[config.mk]
export PLATFORM = ihp-sg13g2
export DESIGN_NAME = display7seg_mux
export DESIGN_NICKNAME = d
export VERILOG_FILES = /design/src/rtl/display7seg_mux.sv
export SDC_FILE = /design/constraint.sdc
export NUM_CORES = 1
export LEC_CHECK = 0
export ABC_AREA = 1
export BUFFER_PORTS_ARGS = -buffer_cell sg13g2_buf_2
export CAP_MARGIN = 15
export CORE_AREA = 20 20 107 144
export CTS_BUF_LIST = sg13g2_buf_8
export CTS_CLUSTER_DIAMETER = 120
export DETAILED_ROUTE_END_ITERATION = 16
export DIE_AREA = 0 0 127 164
export GPL_TIMING_DRIVEN = 0
export PLACE_DENSITY = 0.81
export SLEW_MARGIN = 10
export SYNTH_ARGS = -nofsm -noshare
export SYNTH_HDL_FRONTEND = slang
export SYNTH_SLANG_ARGS = --single-unit
[constraint.sdc]
create_clock -name clk -period 2.2 [get_ports clk]
set_clock_uncertainty 0.15 [all_clocks]
set_input_delay 0.11 -clock clk [delete_from_list [all_inputs] [get_ports clk]]
set_output_delay 0.11 -clock clk [all_outputs]
set_load 0.005 [all_outputs]
[src/rtl/display7seg_mux.sv]
// Multiplexed N-digit 7-segment driver: hex/BCD decode, blanked digit scanning, frame-synchronous double-buffered load.
// Optional blink support is compiled in with `define DISPLAY7SEG_MUX_BLINK_EN.
module display7seg_mux #(
    parameter int DIGITS     = 4,
    parameter int PRESCALE   = 50000,
    parameter bit ACTIVE_LOW = 1'b1
`ifdef DISPLAY7SEG_MUX_BLINK_EN
    ,
    parameter int BLINK_FRAMES = 64
`endif
) (
    input  logic                  clk,
    input  logic                  reset,
    input  logic                  load,
    input  logic [4*DIGITS-1:0]   data,
    input  logic [DIGITS-1:0]     dp,
    input  logic                  hex_mode,
    input  logic                  blank_lz,
`ifdef DISPLAY7SEG_MUX_BLINK_EN
    input  logic [DIGITS-1:0]     blink_mask,
`endif
    output logic [6:0]            seg,
    output logic                  dp_out,
    output logic [DIGITS-1:0]     an,
    output logic                  pending
);

    localparam int              PW       = (PRESCALE > 1) ? $clog2(PRESCALE) : 1;
    localparam int              IW       = (DIGITS > 1) ? $clog2(DIGITS) : 1;
    localparam logic [PW-1:0]   PRE_LAST = PW'(PRESCALE - 1);
    localparam logic [IW-1:0]   IDX_LAST = IW'(DIGITS - 1);
    localparam logic            POL      = ACTIVE_LOW;

    logic [PW-1:0]         prescaler;
    logic [IW-1:0]         index;
    logic [4*DIGITS-1:0]   shadow;
    logic [4*DIGITS-1:0]   active;
    logic [DIGITS-1:0]     shadow_dp;
    logic [DIGITS-1:0]     active_dp;

    logic                  tick;
    logic                  frame_end;

    logic [3:0]            sel_nibble;
    logic                  sel_dp;
    logic                  sel_blank;
    logic                  sel_dark;
    logic [6:0]            seg_next;
    logic                  dp_next;
    logic [DIGITS-1:0]     an_next;

    assign tick      = (prescaler == PRE_LAST);
    assign frame_end = tick && (index == IDX_LAST);

    // Segments are {a,b,c,d,e,f,g}, active-high here; polarity is applied at the output register.
    function automatic logic [6:0] decode(input logic [3:0] code, input logic hex);
        logic [6:0] s;
        case (code)
            4'h0: s = 7'b1111110;
            4'h1: s = 7'b0110000;
            4'h2: s = 7'b1101101;
            4'h3: s = 7'b1111001;
            4'h4: s = 7'b0110011;
            4'h5: s = 7'b1011011;
            4'h6: s = 7'b1011111;
            4'h7: s = 7'b1110000;
            4'h8: s = 7'b1111111;
            4'h9: s = 7'b1111011;
            4'hA: s = 7'b1110111;
            4'hB: s = 7'b0011111;
            4'hC: s = 7'b1001110;
            4'hD: s = 7'b0111101;
            4'hE: s = 7'b1001111;
            default: s = 7'b1000111;
        endcase
        if (!hex && (code > 4'd9)) begin
            s = 7'b0000000;
        end
        return s;
    endfunction

    // NOTE: sequential state uses non-blocking assignments so every register samples pre-edge values.
    always_ff @(posedge clk or posedge reset) begin
        if (reset) begin
            prescaler <= '0;
            index     <= '0;
            shadow    <= '0;
            shadow_dp <= '0;
            active    <= '0;
            active_dp <= '0;
            pending   <= 1'b0;
        end else begin
            if (tick) begin
                prescaler <= '0;
                index     <= (index == IDX_LAST) ? '0 : index + 1'b1;
            end else begin
                prescaler <= prescaler + 1'b1;
            end

            if (load) begin
                shadow    <= data;
                shadow_dp <= dp;
            end

            // A load landing on the boundary bypasses the shadow so it is never one frame late.
            if (frame_end && load) begin
                active    <= data;
                active_dp <= dp;
                pending   <= 1'b0;
            end else if (frame_end && pending) begin
                active    <= shadow;
                active_dp <= shadow_dp;
                pending   <= 1'b0;
            end else if (load) begin
                pending   <= 1'b1;
            end
        end
    end

`ifdef DISPLAY7SEG_MUX_BLINK_EN
    localparam int FW = $clog2(BLINK_FRAMES + 1);

    logic [FW-1:0] frame_cnt;
    logic          blink_on;

    always_ff @(posedge clk or posedge reset) begin
        if (reset) begin
            frame_cnt <= '0;
            blink_on  <= 1'b1;
        end else if (frame_end) begin
            if (frame_cnt == FW'(BLINK_FRAMES - 1)) begin
                frame_cnt <= '0;
                blink_on  <= ~blink_on;
            end else begin
                frame_cnt <= frame_cnt + 1'b1;
            end
        end
    end
`endif

    // NOTE: every signal driven here gets a default first, so no path can infer a latch.
    always_comb begin : select_digit
        logic zero_run;
        zero_run   = 1'b1;
        sel_nibble = 4'd0;
        sel_dp     = 1'b0;
        sel_blank  = 1'b0;
        sel_dark   = 1'b0;
        an_next    = '0;
        // Walk from the most significant digit so zero_run means "this and all higher nibbles are zero".
        for (int i = DIGITS - 1; i >= 0; i--) begin
            zero_run   = zero_run && (active[4*i +: 4] == 4'd0);
            an_next[i] = (prescaler != '0) && (index == IW'(i));
            if (index == IW'(i)) begin
                sel_nibble = active[4*i +: 4];
                sel_dp     = active_dp[i];
                sel_blank  = blank_lz && (i != 0) && zero_run;
`ifdef DISPLAY7SEG_MUX_BLINK_EN
                sel_dark   = !blink_on && blink_mask[i];
`endif
            end
        end
        seg_next = (sel_blank || sel_dark) ? 7'b0000000 : decode(sel_nibble, hex_mode);
        dp_next  = sel_dp && !sel_dark;
    end

    always_ff @(posedge clk or posedge reset) begin
        if (reset) begin
            seg    <= {7{POL}};
            dp_out <= POL;
            an     <= {DIGITS{POL}};
        end else begin
            seg    <= seg_next ^ {7{POL}};
            dp_out <= dp_next ^ POL;
            an     <= an_next ^ {DIGITS{POL}};
        end
    end

endmodule

Yosys cells after proc, flatten, opt, wreduce, memory -nomap -nowiden. Memories as Yosys holds them, arrays and structs flattened. Index checks and enable logic that the tools add are counted.

Register bits after elaboration: 71. Output and inout bits: 13. Memories: 1. ROM bits: 112. Logic and storage cells: 65. Bits of input ports: 25.

Memories: (no name shown) (depth 16, bits a word 7, read ports 1, clocked after memory_dff 0, write ports 0, line 58) `case (code)`.

Add/subtract/negate cells: 2. Eq/ne operators: 4. Order comparisons: 1. Reductions and logical operators: 21. Bitwise gates (word level): 3. Muxes and demuxes: 23.

Operators with widths (number): $mux 16 (3); $mux 4 (6); $add 16x1->16 const B (1); $eq 16x16->1 const B (1); $reduce_bool 16->1 (1); $mux 7 (2); $logic_and 1x1->1 (13); $logic_not 4->1 (3); $mux 1 (11); $not 7->7 (1); $eq 2x2->1 const B (2); $gt 4x4->1 const B (1); $not 4->4 (1); $reduce_bool 3->1 (1); $add 2x1->2 const B (1); $eq 2x1->1 const B (1); $logic_not 2->1 (1); $mux 2 (1); $reduce_bool 2->1 (1); $logic_not 1->1 (1); $not 1->1 (1).

Longest topological paths before layout. Gate-level depths: netlist of the first run.

Depth in word-level cells: 10. Depth in mapped cells: 11. Depth with buffers taken out: 10.

Worst setup path before layout of the first run. OpenSTA, ideal clock, no wires.

Path kind: register to register. Start: reg prescaler[0]. End: reg prescaler[15]. Arrival: 1.344 ns. Setup slack: 0.587 ns. Stages on the path, launching flop included: 10. Path buffers: 0. Clock period less this slack: 1.613 ns. Setup time: 0.119 ns. Data required time: 1.931 ns. Path through: dfrbpq_1 -> nand2_2 -> nor3_2 -> nand4_1 -> nor3_2 -> nand3_1 -> nor3_2 -> nand2_2 -> nand2b_2 -> nor2b_2.

Cells in the longest elaborated chain, start to end: 2. Elaborated cells between the ends (all ways): 3. Classes of those cells: 1 x add/sub; 1 x eq/ne; 1 x mux.

Ends and longest elaborated chain: start, declared (line 34) `logic [PW-1:0] prescaler;`; start signal, assigned (line 97) `prescaler <= prescaler + 1'b1;`; $add 16x1->16 or $eq 16x16->1 (tied branches) (line 97, 52); $mux 16 (*) (line 93) `if (tick) begin`.

Mark *: on every way between the ends. The rest lies on a longest branch, timed or not. A chain may end at the register's enable or synchronous reset.

Worst setup path after layout of the first run. Same ends and word-level chain as after synthesis.

==> results of run 1 <==
## cells in the mapped netlist (2+ instances only)
master	n
dfrbpq_1	71
nand2_1	68
o21ai_1	62
inv_1	52
nor2_1	26
nor3_1	13
buf_1	11
a21oi_1	9
nand3_1	7
nor2b_1	7
a221oi_1	6
mux2_1	6
nor4_1	4
xnor2_1	4
a22oi_1	3
nand2_2	3
nor3_2	3
xor2_1	3
and2_1	2
nand2b_1	2
nand4_1	2
## critical path: cells and delay by family, from the launching register on
family	cells	cell delay, ns
flops	1	0.22
simple gates	9	1.52
## flip-flops by register name, indices dropped and copies added (netlist names)
name / cells
pending: 1
shadow_dp: 4
shadow: 16
an: 4
prescaler: 16
active_dp: 4
active: 16
seg: 7
index: 2
dp_out: 1
## through the flow
stage / std cells / instance area [um^2]
2_1_floorplan: 368 / 5977
3_3_place_gp: 405 / 6312
3_5_place_dp: 425 / 6457
4_1_cts: 471 / 7234
5_1_grt: 474 / 7256
6_report: 474 / 7256
## power by group through the flow
stage	logic (uW)	clock network [uW]	registers (uW)
floorplan	53.4	0	1770
CTS	114	934	1750
global placement	81.2	0	1770
finish	114	920	1750
global route	128	985	1750
detailed placement	92.0	0	1770
## metal layers
metal   GRT usage, %  vias to the layer above
Metal3         9.535                       86
Metal1             -                     1461
Metal4        0.2525                        0
Metal5             0                        -
Metal2         21.58                     1327
## path summary, 6_finish.rpt
kind                                  to  slack (ns)  cells after the start
hold / removal                    seg[0]        0.03                      4
setup / recovery           prescaler[15]        0.20                      9
hold reg to reg               active[15]        0.14                      2
min in group asynchronous         seg[6]        0.15                      3
max in group asynchronous          an[2]        1.24                      5
setup reg to reg           prescaler[15]        0.20                      9
## cells in the final DEF (no fill, tap or decap), types with 4 or more instances in the layout
master / instances
a21oi_1: 9
nor4_1: 4
buf_2: 37
nor2_1: 26
a221oi_1: 6
nor2b_1: 7
buf_1: 34
dlygate4sd3_1: 20
inv_1: 61
mux2_1: 6
dfrbpq_1: 71
nand3_1: 7
buf_8: 17
xnor2_1: 4
o21ai_1: 62
nor3_1: 13
nand2_1: 68
## area by class of cell
type	count	area, um^2
Sequential cell	71	3478
Fill cell	508	3195
Multi-Input combinational cell	233	2121
Timing Repair Buffer	80	829.2
Clock buffer	17	401.0
Inverter	52	283.0
Buffer	12	94.35
Clock inverter	9	48.99
## repair_timing
| item | CTS | global route |
|---|---|---|
| endpoints found under the setup margin | 0 | 8 |
| setup buffers | 0 | 3 |
| hold buffers | 20 | 0 |
| hold endpoints to repair | 37 | 0 |
## cell families after synthesis
logic type	Yosys count	synth area share, %
compound gates	80	12.78
xor+xnor	7	1.700
buf+inv	64	6.315
flops	71	58.20
mux	6	1.822
simple gates	140	19.19
==> flow_summary.yaml, run 1 <==
run_status:
  outcome: "finished with violations"
  violations: "fanout limit"
synthesis:
  yosys_register_bits: 71
  syn_inst: 368
  ys_types: 25
  synth_top_area_share_pct: 58.20
  synth-seq-area-share_pct: 58.20
  synthesis.area_um2: 5977
  synth_warnings: 1
  synth.largest_area_cell: "dfrbpq_1"
  synth_area_per_cell_um2: 16.24
  ys_top_cells_by_area: "dfrbpq_1, o21ai_1, nand2_1"
  synth_ff_type: "dfrbpq_1"
  synth.net_count: 393
global_route:
  antenna_found_initial: 0
  grt_usage_pct: 7.439
  grt-ovfl-total: 0
  grt_pass1_vias: 2783
  grt_max_degree: 17
  grt_first_pass_wirelength_mm: 17.07
clock_network:
  cts_sinks: 71
  cts_tree: "done"
  clkLatencyLatePin_ns: 0.22
  cts_buffer_depth: 2
  cts_buffers: 17
  cts_resized: 0
  h-tree-depth: 4
  path_clk_slew_ns: 0.03
  clock_tree.root_cell: "buf_8"
routing:
  num_vias: 2874
  remaining_drc_errors: 0
  wl_per_cell_um: 22.13
  viasPerCell: 6.063
  wl_metal3_mm: 3.902
  dr.pass1.iters: 4
  drt_iter0_markers: 127
  dr.max_layer_used: "Metal4"
  antenna_left: 0
  wl_metal4_um: 579
  wl_metal2_mm: 6.009
  drt-total-wl_mm: 10.49
timing:
  rsz0062_at_grt: "false"
  whs_ns: 0.02536
  tns_ns: 0
  period_share_pct: 90.93
  fin_ws_ns: 0.1996
  hold_viol_final: 0
  setup_viol: 0
  maxSlewViolCount: 0
  fin_crit_ns: 2.000
  worstMarginPinSlew_ns: 0.4054
  relSlewSlack_pct: 83.83
  drv_fanout: 1
  fmax_mhz: 499.9
place:
  place_ws_ns: 0.1839
  port_buffers: 37
  dp_hpwl_mm: 7.817
  place_congestion: 0.4921
floorplan:
  coreArea_um2: 10450
  die_h_um: 164
  die_area_um2: 20830
  tap_cells: 0
  fp.dieW_um: 127
  ios: 38
  std_cell_rows: 32
  start_util_pct: 57.19
worst_setup_path:
  start_kind: "flip-flop"
  slowest_delay_ns: 0.34
  end_kind: "flip-flop"
  r2r-start: "prescaler[0]"
  crit_type: "flip-flop to flip-flop"
  crit_arrival_ns: 1.95
  critPathMaxFanout: 7
  cp_cell_sequence: "nand2_2 > nor3_2 > nand4_1 > nor3_2 > nand3_1 > nor3_2 > nand2_2 > nand2b_2 > nor2b_2"
  startpoint: "prescaler[0]"
  crit_slowest_cell: "nand4_1"
  worstPathRequired_ns: 2.15
  path_common_cell: "nor3_2"
layout:
  area_delta_synth_final_pct: 21.40
  n_antenna_cell: 0
  layout-drive-gt1-share_pct: 13.29
  utilization_pct: 69.43
  nets: 492
power_and_ir_drop:
  p_total_uw: 2789
  seq_power_share_pct: 62.9
  max-vdd-ir-drop_mv: 4.914
  power_leakage_uw: 0.2446
  p_switching_uw: 412.9
  combPwrFrac_pct: 4.1
  p_per_area_nw_per_um2: 384.3
  intPower_uw: 2375
  switching_share_pct: 14.81
  clockPowerShare_pct: 33.0
run:
  cap_violations: 0
min_path:
  hold_start: "hex_mode"
  min_path_type: "input port to flip-flop"
Note: power is estimated with default switching activity, not from simulation.
==> inputs of run 2 (changes only) <==
--- a/config.mk
+++ b/config.mk
@@ -8,13 +8,16 @@
 export ABC_AREA = 1
 export BUFFER_PORTS_ARGS = -buffer_cell sg13g2_buf_2
 export CAP_MARGIN = 15
-export CORE_AREA = 20 20 107 144
+export CELL_PAD_IN_SITES_DETAIL_PLACEMENT = 1
+export CELL_PAD_IN_SITES_GLOBAL_PLACEMENT = 1
+export CORE_AREA = 18 18 115 156
 export CTS_BUF_LIST = sg13g2_buf_8
 export CTS_CLUSTER_DIAMETER = 120
 export DETAILED_ROUTE_END_ITERATION = 16
-export DIE_AREA = 0 0 127 164
+export DIE_AREA = 0 0 133 174
 export GPL_TIMING_DRIVEN = 0
-export PLACE_DENSITY = 0.81
+export PLACE_DENSITY_LB_ADDON = 0.1
+export SKIP_LAST_GASP = 1
 export SLEW_MARGIN = 10
 export SYNTH_ARGS = -nofsm -noshare
 export SYNTH_HDL_FRONTEND = slang
==> flow_summary.yaml, run 2 (synthesized netlist as in run 1, its figures left out) <==
global_route:
  grt-ovfl-total: 0
  grt_first_pass_wirelength_mm: 18.24
  grt_max_degree: 17
  grt_usage_pct: 7.105
  grt_pass1_vias: 2903
  antenna_found_initial: 0
power_and_ir_drop:
  p_switching_uw: 417.8
  clockPowerShare_pct: 33.1
  p_total_uw: 2795
  intPower_uw: 2376
  max-vdd-ir-drop_mv: 5.912
  p_per_area_nw_per_um2: 384.7
  switching_share_pct: 14.95
  seq_power_share_pct: 62.7
  combPwrFrac_pct: 4.2
  power_leakage_uw: 0.3648
layout:
  biggestRegsByFlops: "active: 16 flops, prescaler: 16 flops, shadow: 16 flops"
  layout-drive-gt1-share_pct: 13.29
  fillCellCount: 878
  area_delta_synth_final_pct: 21.55
  multiInputGateArea_um2: 2121
  n_antenna_cell: 0
  seqCellArea_um2: 3478
  fin_area_um2: 7265
  nets: 492
  final_common_cell: "dfrbpq_1"
  layout_common_cells: "dfrbpq_1, nand2_1, o21ai_1"
clock_network:
  cts_resized: 0
  h-tree-depth: 4
  clock_tree.root_cell: "buf_8"
  cts_sinks: 71
  clkLatencyLatePin_ns: 0.22
  cts_tree: "done"
  cts_buffer_depth: 2
  cts_buffers: 17
  path_clk_slew_ns: 0.03
timing:
  worstMarginPinSlew_ns: 0.4510
  rsz0062_at_grt: "false"
  period_share_pct: 89.51
  drv_fanout: 1
  maxSlewViolCount: 0
  fmax_mhz: 507.8
  fin_ws_ns: 0.2307
  hold_viol_final: 0
  whs_ns: 0.05170
  setup_viol: 0
  fin_crit_ns: 1.969
  tns_ns: 0
  relSlewSlack_pct: 82.01
min_path:
  min_path_cells: 3
  hold_start: "load"
  whs_endpoint: "pending"
  min_path_type: "input port to flip-flop"
worst_setup_path:
  cp_num_cells: 9
  rrSetupSlack_ns: 0.23
  crit_type: "flip-flop to flip-flop"
  worstPathRequired_ns: 2.15
  crit_slowest_cell: "nand4_1"
  crit_buf_inv: 0
  crit_arrival_ns: 1.92
  critPathMaxFanout: 7
  reg2reg_depth: 9
  cp_cell_sequence: "nand2_2 > nor3_2 > nand4_1 > nor3_2 > nand3_1 > nor3_2 > nand2_2 > nand2b_2 > nor2b_2"
  r2r-start: "prescaler[0]"
  cpLargestDelayFamily: "simple AND/OR/NAND/NOR gates"
  start_kind: "flip-flop"
  slowest_delay_ns: 0.31
  path_common_cell: "nor3_2"
  end_kind: "flip-flop"
  r2r_end: "prescaler[15]"
routing:
  drt-total-wl_mm: 11.31
  remaining_drc_errors: 0
  viasPerCell: 5.730
  drt_iter0_markers: 129
  num_vias: 2716
  antenna_left: 0
  wl_per_cell_um: 23.86
  dr.pass1.iters: 4
floorplan:
  tap_cells: 0
  fp.dieW_um: 133
  die_h_um: 174
  start_util_pct: 45.52
  std_cell_rows: 36
  ios: 38
  coreArea_um2: 13130
  die_area_um2: 23140
run_status:
  violations: "fanout limit"
  outcome: "finished with violations"
place:
  dp_hpwl_mm: 8.816
  place_congestion: 0.4563
  placed_area_um2: 6457
  port_buffers: 37
  place_ws_ns: 0.08365
run:
  cap_violations: 0
-- run 2: per-stage QoR --
| stage | cells | utilization [%] |
|---|---|---|
| floorplan | 368 | - |
| global placement | 405 | 48.08 |
| detailed placement | 425 | 49.18 |
| CTS | 472 | 55.22 |
| global route | 474 | 55.33 |
| finish | 474 | 55.33 |
-- run 2: worst min-delay path, cell delays in order --
cell and delay, ns:
buf_2 0.09, or2_1 0.12, nor2b_1 0.07
-- run 2: area by class of cell --
| type | count | share of cell area (%) |
|---|---|---|
| clock inverter | 9 | 0.6743 |
| buffer | 12 | 1.299 |
| inverter | 52 | 3.896 |
| multi-input combinational | 233 | 29.20 |
| clock buffer | 17 | 5.519 |
| timing repair buffer | 80 | 11.54 |
| sequential | 71 | 47.88 |
-- run 2: how the worst max path moves through the flow --
| stage | start | endpoint | slack (ns) |
|---|---|---|---|
| floorplan | reset | active[0] | 0.49 |
| global placement | reset | shadow[4] | -0.02 |
| detailed placement | prescaler[5] | active[3] | 0.08 |
| CTS | prescaler[5] | active[3] | 0.07 |
| global route | prescaler[12] | active[3] | 0.01 |
| finish | prescaler[0] | prescaler[15] | 0.23 |
-- run 2: routing by layer --
layer   wire length, um  track usage [%]
Metal2             7014            20.29
Metal3             4129            9.438
Metal4              167                0
Metal5                0                0
-- run 2: power by group through the flow --
stage	registers (uW)	logic, uW	clock network, uW
floorplan	1770	53.4	0
global placement	1770	83.6	0
detailed placement	1770	94.5	0
CTS	1750	118	943
global route	1750	131	997
finish	1750	116	925
-- run 2: timing repair --
action | in CTS | in global routing
hold buffers | 21 | 0
endpoints found under the setup margin | 0 | 18
setup buffers | 0 | 2
hold endpoints to repair | 37 | 0
==> inputs of run 3 (changes only) <==
==> constraint.sdc (replaced) <==
create_clock -name clk -period 2.2 [get_ports clk]
set_clock_uncertainty 0.15 [all_clocks]
set_input_delay 0.44 -clock clk [delete_from_list [all_inputs] [get_ports clk]]
set_output_delay 0.44 -clock clk [all_outputs]
set_load 0.005 [all_outputs]
==> flow_summary.yaml, run 3 (synthesized netlist as in run 1, its figures left out) <==
run_status:
  outcome: "finished with violations"
  violations: "fanout limit"
layout:
  fillCellCount: 902
  fin_cells: 453
  n_antenna_cell: 0
  fin_area_um2: 6922
  multiInputGateArea_um2: 2121
  layout-drive-gt1-share_pct: 13.91
  nets: 471
  layout_common_cells: "dfrbpq_1, nand2_1, o21ai_1"
  final_common_cell: "dfrbpq_1"
  seqCellArea_um2: 3478
  biggestRegsByFlops: "active: 16 flops, prescaler: 16 flops, shadow: 16 flops"
  area_delta_synth_final_pct: 15.82
place:
  place_congestion: 0.4563
  dp_hpwl_mm: 8.816
  dp_cells: 425
  port_buffers: 37
  placed_area_um2: 6457
clock_network:
  cts_sinks: 71
  h-tree-depth: 4
  clkLatencyLatePin_ns: 0.22
  cts_resized: 0
  cts_tree: "done"
  cts_buffers: 17
  holdBufCountCts: 0
  path_clk_slew_ns: 0.03
  clock_tree.root_cell: "buf_8"
  cts_buffer_depth: 2
floorplan:
  fp.dieW_um: 133
  die_area_um2: 23140
  start_util_pct: 45.52
  std_cell_rows: 36
  ios: 38
  coreArea_um2: 13130
  die_h_um: 174
  tap_cells: 0
routing:
  remaining_drc_errors: 0
  wl_metal2_mm: 6.957
  viasPerCell: 5.848
  drt-total-wl_mm: 11.18
  wl_per_cell_um: 24.67
  wl_metal3_mm: 4.114
  num_vias: 2649
  antenna_left: 0
  drt_iter0_markers: 105
  wl_metal4_um: 105
  dr.pass1.iters: 4
worst_setup_path:
  crit_type: "flip-flop to flip-flop"
  worstPathRequired_ns: 2.15
  rrSetupSlack_ns: 0.23
  critPathMaxFanout: 7
  start_kind: "flip-flop"
  crit_arrival_ns: 1.92
  end_kind: "flip-flop"
global_route:
  antenna_found_initial: 0
  grt_first_pass_wirelength_mm: 17.95
  busiest_layer: "Metal2"
  grt_use_metal2_pct: 20.01
  gr-usage-metal3_pct: 9.408
  grt_max_degree: 17
  use_metal4_pct: 0
  grt_usage_pct: 7.035
  grt_pass1_vias: 2817
  grt-ovfl-total: 0
power_and_ir_drop:
  seq_power_share_pct: 63.3
  p_per_area_nw_per_um2: 400.3
  power_leakage_uw: 0.3789
  switching_share_pct: 14.93
  max-vdd-ir-drop_mv: 5.943
  p_total_uw: 2771
  combPwrFrac_pct: 3.4
  clockPowerShare_pct: 33.3
  intPower_uw: 2357
  p_switching_uw: 413.7
timing:
  hold_viol_final: 0
  maxSlewViolCount: 0
  relSlewSlack_pct: 82.10
  fin_crit_ns: 1.966
  tns_ns: 0
  rsz0062_at_grt: "false"
  fmax_mhz: 508.7
  drv_fanout: 1
  setup_viol: 0
  whs_ns: 0.1320
  period_share_pct: 89.36
  worstMarginPinSlew_ns: 0.4487
run:
  cap_violations: 0
min_path:
  min_path_type: "flip-flop to flip-flop"
[run 3: cell types whose count changed in the layout (fill, tap and decap cells not counted)]
| cell | before | now |
|---|---|---|
| dlygate4sd3_1 | 21 | 0 |
[run 3: final cells by class]
cell class	count	share of cell area, %
Clock inverter	9	0.7077
Multi-Input combinational cell	233	30.64
Buffer	12	1.363
Clock buffer	17	5.793
Timing Repair Buffer	59	7.156
Inverter	52	4.089
Sequential cell	71	50.25
[run 3: power by group through the flow]
stage	clock network (uW)	registers, uW	logic [uW]
2_1_floorplan	0	1770	53.4
3_5_place_dp	0	1770	94.5
5_1_grt	997	1750	107
3_3_place_gp	0	1770	83.6
6_report	923	1750	93.7
4_1_cts	943	1750	95.2
[run 3: per-layer routing]
layer / share of wire [%] / up-vias
Metal3: 37 / 23
Metal2: 62 / 1208
Metal1: - / 1418
Metal4: 0.94 / 0
Metal5: 0 / -
[run 3: repair_timing]
item,CTS,global route
setup buffers,0,2
hold endpoints to repair,0,0
endpoints found under the setup margin,0,18
[run 3: path summary, 6_finish.rpt]
kind                               start       endpoint  cells after the start
min in group asynchronous          reset         seg[4]                      3
max in group asynchronous          reset     active[15]                      5
hold reg to reg            prescaler[12]  prescaler[12]                      1
setup reg to reg            prescaler[0]  prescaler[15]                      9
setup / recovery            prescaler[0]  prescaler[15]                      9
hold / removal             prescaler[12]  prescaler[12]                      1
[run 3: critical path, cell delays in order (launching register included)]
cell and delay, ns:
dfrbpq_1 0.23, nand2_2 0.10, nor3_2 0.20, nand4_1 0.31
nor3_2 0.22, nand3_1 0.23, nor3_2 0.19, nand2_2 0.09
nand2b_2 0.04, nor2b_2 0.09
[run 3: metrics by stage]
| step | setup slack, ns | util (%) |
|---|---|---|
| 2_1_floorplan | 0.1644 | - |
| 3_3_place_gp | -0.3529 | 48.08 |
| 3_5_place_dp | 0.08365 | 49.18 |
| 4_1_cts | 0.06845 | 52.61 |
| 5_1_grt | 0.009711 | 52.72 |
| 6_report | 0.2341 | 52.72 |
